**config.mk**
```make
export PLATFORM = ihp-sg13g2
export DESIGN_NAME = mod_74x161_flat
export DESIGN_NICKNAME = d
export VERILOG_FILES = /design/src/rtl/mod_74x161_if.sv /design/src/rtl/mod_74x161.sv /design/src/flat_wrapper.sv
export SDC_FILE = /design/constraint.sdc
export NUM_CORES = 1
export LEC_CHECK = 0
export BUFFER_PORTS_ARGS = -buffer_cell sg13g2_buf_4
export CAP_MARGIN = 30
export CELL_PAD_IN_SITES_DETAIL_PLACEMENT = 1
export CELL_PAD_IN_SITES_GLOBAL_PLACEMENT = 2
export CORE_AREA = 24 24 87 90
export CTS_BUF_LIST = sg13g2_buf_4 sg13g2_buf_8 sg13g2_buf_16
export DETAILED_ROUTE_END_ITERATION = 8
export DIE_AREA = 0 0 111 114
export PLACE_DENSITY = 0.42
export SLEW_MARGIN = 30
export SYNTH_ARGS = -nofsm -noshare
export SYNTH_HDL_FRONTEND = slang
export SYNTH_SLANG_ARGS = --single-unit
```
**constraint.sdc**
```tcl
create_clock -name clk -period 1.8 [get_ports clk]
set_input_delay 0.09 -clock clk [delete_from_list [all_inputs] [get_ports clk]]
set_output_delay 0.09 -clock clk [all_outputs]
set_load 0.02 [all_outputs]
```
**src/rtl/mod_74x161_if.sv**
```systemverilog
// mod_74x161_if
// Bus bundle for the 74x161-style counter.
//   ld_n : synchronous parallel load, active-low
//   enp  : count enable P (gates counting only)
//   ent  : count enable T (gates counting and the ripple carry)
//   d    : parallel load data, W bits, bits [3:0] belong to the LSB section
//   q    : counter state, W bits
//   rco  : ripple carry out of the top section, combinational
// The master drives controls and data; the slave is the counter itself.
interface mod_74x161_if #(
    parameter int W = 4
);
    logic         ld_n;
    logic         enp;
    logic         ent;
    logic [W-1:0] d;
    logic [W-1:0] q;
    logic         rco;

    modport master (
        output ld_n, enp, ent, d,
        input  q, rco
    );

    modport slave (
        input  ld_n, enp, ent, d,
        output q, rco
    );
endinterface

```
**src/rtl/mod_74x161.sv**
```systemverilog
// mod_74x161
// Synchronous presettable binary counter built from STAGES cascaded 4-bit
// sections, each behaving like one 74x161 with its RCO feeding the next
// section's ENT (carry-lookahead chaining). Clear is asynchronous and
// active-high; load, count and hold happen at the rising clock edge.
// Ports:
//   clk : counter clock, rising-edge active
//   rst : asynchronous active-high clear, forces q to zero immediately
//   bus : mod_74x161_if slave (ld_n, enp, ent, d in; q, rco out)
// STAGES is meaningful over 1..8, giving a counter width of 4*STAGES.
module mod_74x161 #(
    parameter int STAGES = 1
) (
    input  logic           clk,
    input  logic           rst,
    mod_74x161_if.slave    bus
);
    localparam int W = 4 * STAGES;

    logic [W-1:0]    q_q;
    logic [W-1:0]    q_d;
    logic [STAGES:0] t;

    // Carry chain: t[k] is the ENT seen by section k. A section passes the
    // enable upward only while it sits at F, so t[STAGES] is exactly the
    // top section's RCO, i.e. ent AND (q == all ones).
    always_comb begin
        t    = '0;
        t[0] = bus.ent;
        for (int k = 0; k < STAGES; k++) begin
            t[k+1] = t[k] && (q_q[4*k +: 4] == 4'hF);
        end
    end

    // Next state: load beats counting and ignores both enables. Otherwise
    // each section increments on its own when ENP and its chained T are
    // high; a section at F wraps to 0 on its own 4-bit add.
    always_comb begin
        q_d = q_q;
        if (!bus.ld_n) begin
            q_d = bus.d;
        end else if (bus.enp) begin
            for (int k = 0; k < STAGES; k++) begin
                if (t[k]) begin
                    q_d[4*k +: 4] = q_q[4*k +: 4] + 4'd1;
                end
            end
        end
    end

    // State register; clear acts without a clock and masks every edge
    // while it is held.
    always_ff @(posedge clk or posedge rst) begin
        if (rst) begin
            q_q <= '0;
        end else begin
            q_q <= q_d;
        end
    end

    assign bus.q   = q_q;
    assign bus.rco = t[STAGES];
endmodule
```
**src/flat_wrapper.sv**
```systemverilog
// flat-port wrapper written by rule: the top's interface ports become plain ports
module mod_74x161_flat 
#(
    parameter int STAGES = 1
)
  (clk, rst, bus_ld_n, bus_enp, bus_ent, bus_d, bus_q, bus_rco);
  mod_74x161_if bus_i ();
  input  logic clk;
  input  logic rst;
  input wire logic [$bits(bus_i.ld_n)-1:0] bus_ld_n;
  input wire logic [$bits(bus_i.enp)-1:0] bus_enp;
  input wire logic [$bits(bus_i.ent)-1:0] bus_ent;
  input wire logic [$bits(bus_i.d)-1:0] bus_d;
  output wire logic [$bits(bus_i.q)-1:0] bus_q;
  output wire logic [$bits(bus_i.rco)-1:0] bus_rco;
  assign bus_i.ld_n = bus_ld_n;
  assign bus_i.enp = bus_enp;
  assign bus_i.ent = bus_ent;
  assign bus_i.d = bus_d;
  assign bus_q = bus_i.q;
  assign bus_rco = bus_i.rco;
  mod_74x161 #(.STAGES(STAGES)) u_core (.clk(clk), .rst(rst), .bus(bus_i));
endmodule
```
==> impl_results.md <==
- Routed wl Metal4: 1 um
- Syn nets: 35
- Buf/Inv on CP: 1
- Area of the core: 3800 um^2
- I/O Buffers: 13
- Power Dens Cells: 440 nW/um^2
- Req. time, crit path: around 1700 ps
- Final Skew: 1.09 ps
- Final WS setup: 952 ps
- WL per Instance: 29.2 um
- CP max stage delay: ~230 ps
- # IOs: 14
- Crit-path slowest cell: dfrbpq_1
- Grt total ovfl: 0
- Critical path class: flop to primary output
- Max reg flops: 4
- Hold WC Path Type: input port to flop
- Synth Warn #: 1
- Number of distinct library cells after synthesis: 11
- Leakage: slightly below 0.2 uW
- Pre-CTS setup slack: around 1100 ps
- Worst Tran Pin Value: 127 ps
- Min-delay src: bus_d[0]
- GR peak layer: Metal3
- Top-area cell type share of the netlist area: 0.489
- Routed Metal2 length: 358 um
- Post-Syn Instances: 26
- Cell taking the most area after synthesis: dfrbpq_1
- Mean Syn Cell Area: 15.4 um^2
- CTS tree: built
- Commonest non-fill, non-tap cell in the layout: buf_4
- Crit Path Max Fanout: 5
- Row count: 16
- H-tree depth: 1
- Post-synthesis cell area: ~400 um^2
- Origin of the critical flop-to-flop path: u_core.bus.q[0]$_DFFE_PP0P_
- Initial Utilization: 0.105
- Syn-to-layout area delta: 57.9%
- Reg2reg end: u_core.bus.q[3]$_DFFE_PP0P_
- Worst R2R Setup Slack: between 1000 and 1500 ps
- Worst slew margin: 0.949
- Pins over their fanout limit: 0
- Top cells by area, synth: dfrbpq_1, xor2_1, nor2_1
- Worst-case clock buffer depth: 2
- Hold EP: u_core.bus.q[0]$_DFFE_PP0P_
- RSZ-0062 raised after global routing: false
- R2r worst-path depth: 3
- Metal2 usage: 0.0208
- Hold_buf cts: 0
- Metal3 Use GR: 0.0352
- Final setup violation count: 0
- CTS root buffer: buf_4
- Pin count of the biggest net entering global routing: 9
- Final WL: 1230 um
- Final slew viol count: 0
- Post-CTS sizing: 0
- DIE WIDTH: between 100 and 150 um
- Number of well taps: 0
- Top achievable clock speed: 1180 MHz
- Final ANT Viol Nets: 0
- Worst hold path stage count: 3
- Status: completed
- Critical path endpoint category: primary output
- Max-Cap Viols: 0
- Share of cells above drive strength 1: 0.381
- Final hold vios: 0
- Filler cells: 296
- Initial antenna violation count: 0
- Drt drc: 0
- Cell Chain, Critical Path: nand3_1, nor2_1, buf_4
- FF+latch count, synth: 4
- Chip height: 114 um
- First-pass GRT wire length: about 1900 um
- Metal3 routed WL: 865 um
- Final min period: 848 ps
- GR Layer Usage Metal4: 0
- Sequential share of the synthesized area: 0.489
- Total track usage: 0.0146
- Total number of vias: between 200 and 250
- Nets: 53
- Clk Latency, worst-skew pair: 150 ps
- Maximum vdd ir drop: between 1.5 and 2 mV
- Hpwl dp: 1070 um
- # clock sinks: 4
- Startpoint Class: flop
- CTS buffer count: 3
- Vias in the first global route: 285
- Setup TNS: 0 ps
- Tcrit/Tclk final: 0.471
- # diodes: 0
- Iteration-0 DRC Markers: 6
- Worst path top cell family by delay: simple AND/OR/NAND/NOR gates
- Post-CTS Setup Inserts: 0
- Via density: 5.71
- Most frequent cells in the layout: buf_4, nor2_1, dfrbpq_1
- Critical Path AT: approximately 760 ps
- Clk slew on worst S/H paths: 30 ps
- Global placement routability congestion: ~0.51
- Drt pass-1 iters: 2
- Die ar.: approximately 13,000 um^2
[per-stage QoR]
step / utilization / cells / hold WS (ps) / cell area, um^2 / power (uW)
floorplan: - / 26 / 162 / 401 / 162
global placement: 0.155 / 39 / 272 / 590 / 196
detailed placement: 0.155 / 39 / 270 / 590 / 195
CTS: 0.167 / 42 / 109 / 633 / 282
global route: 0.167 / 42 / 126 / 633 / 294
finish: 0.167 / 42 / 109 / 633 / 279
[logic make-up (layout without fill, tap and decap cells)]
logic type | Yosys count | count (layout) | share of synthesized area
and+or+nand+nor | 13 | 13 | 0.281
xor gates and xnor gates | 3 | 3 | 0.109
AOI/OAI and AO/OA | 4 | 4 | 0.0949
buffers and inverters | 2 | 18 | 0.0272
DFF | 4 | 4 | 0.489
[worst reg2reg max path: cells and delay by family, from the launching register on]
kind / cells / stage delay, ps
and+or+nand+nor: 3 / 400
DFF: 1 / 230
[power by group]
part	switching [uW]	internal [uW]
logic	24.3	29.1
registers	8.58	131
clock network	24.8	60.5
total	57.7	221
[synthesized netlist by cell type]
cell type  instances
or4_1              1
nand4_1            1
and2_1             1
xor2_1             3
dfrbpq_1           4
a21oi_1            3
a22oi_1            1
nor2_1             4
inv_1              2
nand3_1            3
nand2_1            3
[cell type report]
type / instances / area (um^2) / share of cell area
multi-input combinational: 20 / 194 / 0.307
sequential: 4 / 196 / 0.309
clock buffer: 3 / 43.5 / 0.0688
timing repair buffer: 13 / 189 / 0.298
inverter: 2 / 10.9 / 0.0172
[worst max-delay path by stage]
stage / startpoint / end / depth (start not counted)
6_report: u_core.bus.q[0]$_DFFE_PP0P_ / bus_rco / 3
5_1_grt: u_core.bus.q[1]$_DFFE_PP0P_ / bus_rco / 3
4_1_cts: u_core.bus.q[1]$_DFFE_PP0P_ / bus_rco / 3
3_5_place_dp: u_core.bus.q[1]$_DFFE_PP0P_ / u_core.bus.q[3]$_DFFE_PP0P_ / 3
3_3_place_gp: u_core.bus.q[1]$_DFFE_PP0P_ / u_core.bus.q[3]$_DFFE_PP0P_ / 3
2_1_floorplan: u_core.bus.q[0]$_DFFE_PP0P_ / u_core.bus.q[3]$_DFFE_PP0P_ / 3
[routing by layer]
metal | vias to the layer above | share of wire
Metal2 | 114 | 0.29
Metal1 | 124 | -
Metal4 | 0 | 0.00082
Metal3 | 2 | 0.71
Metal5 | - | 0
Power figures use the tool's default switching activity.
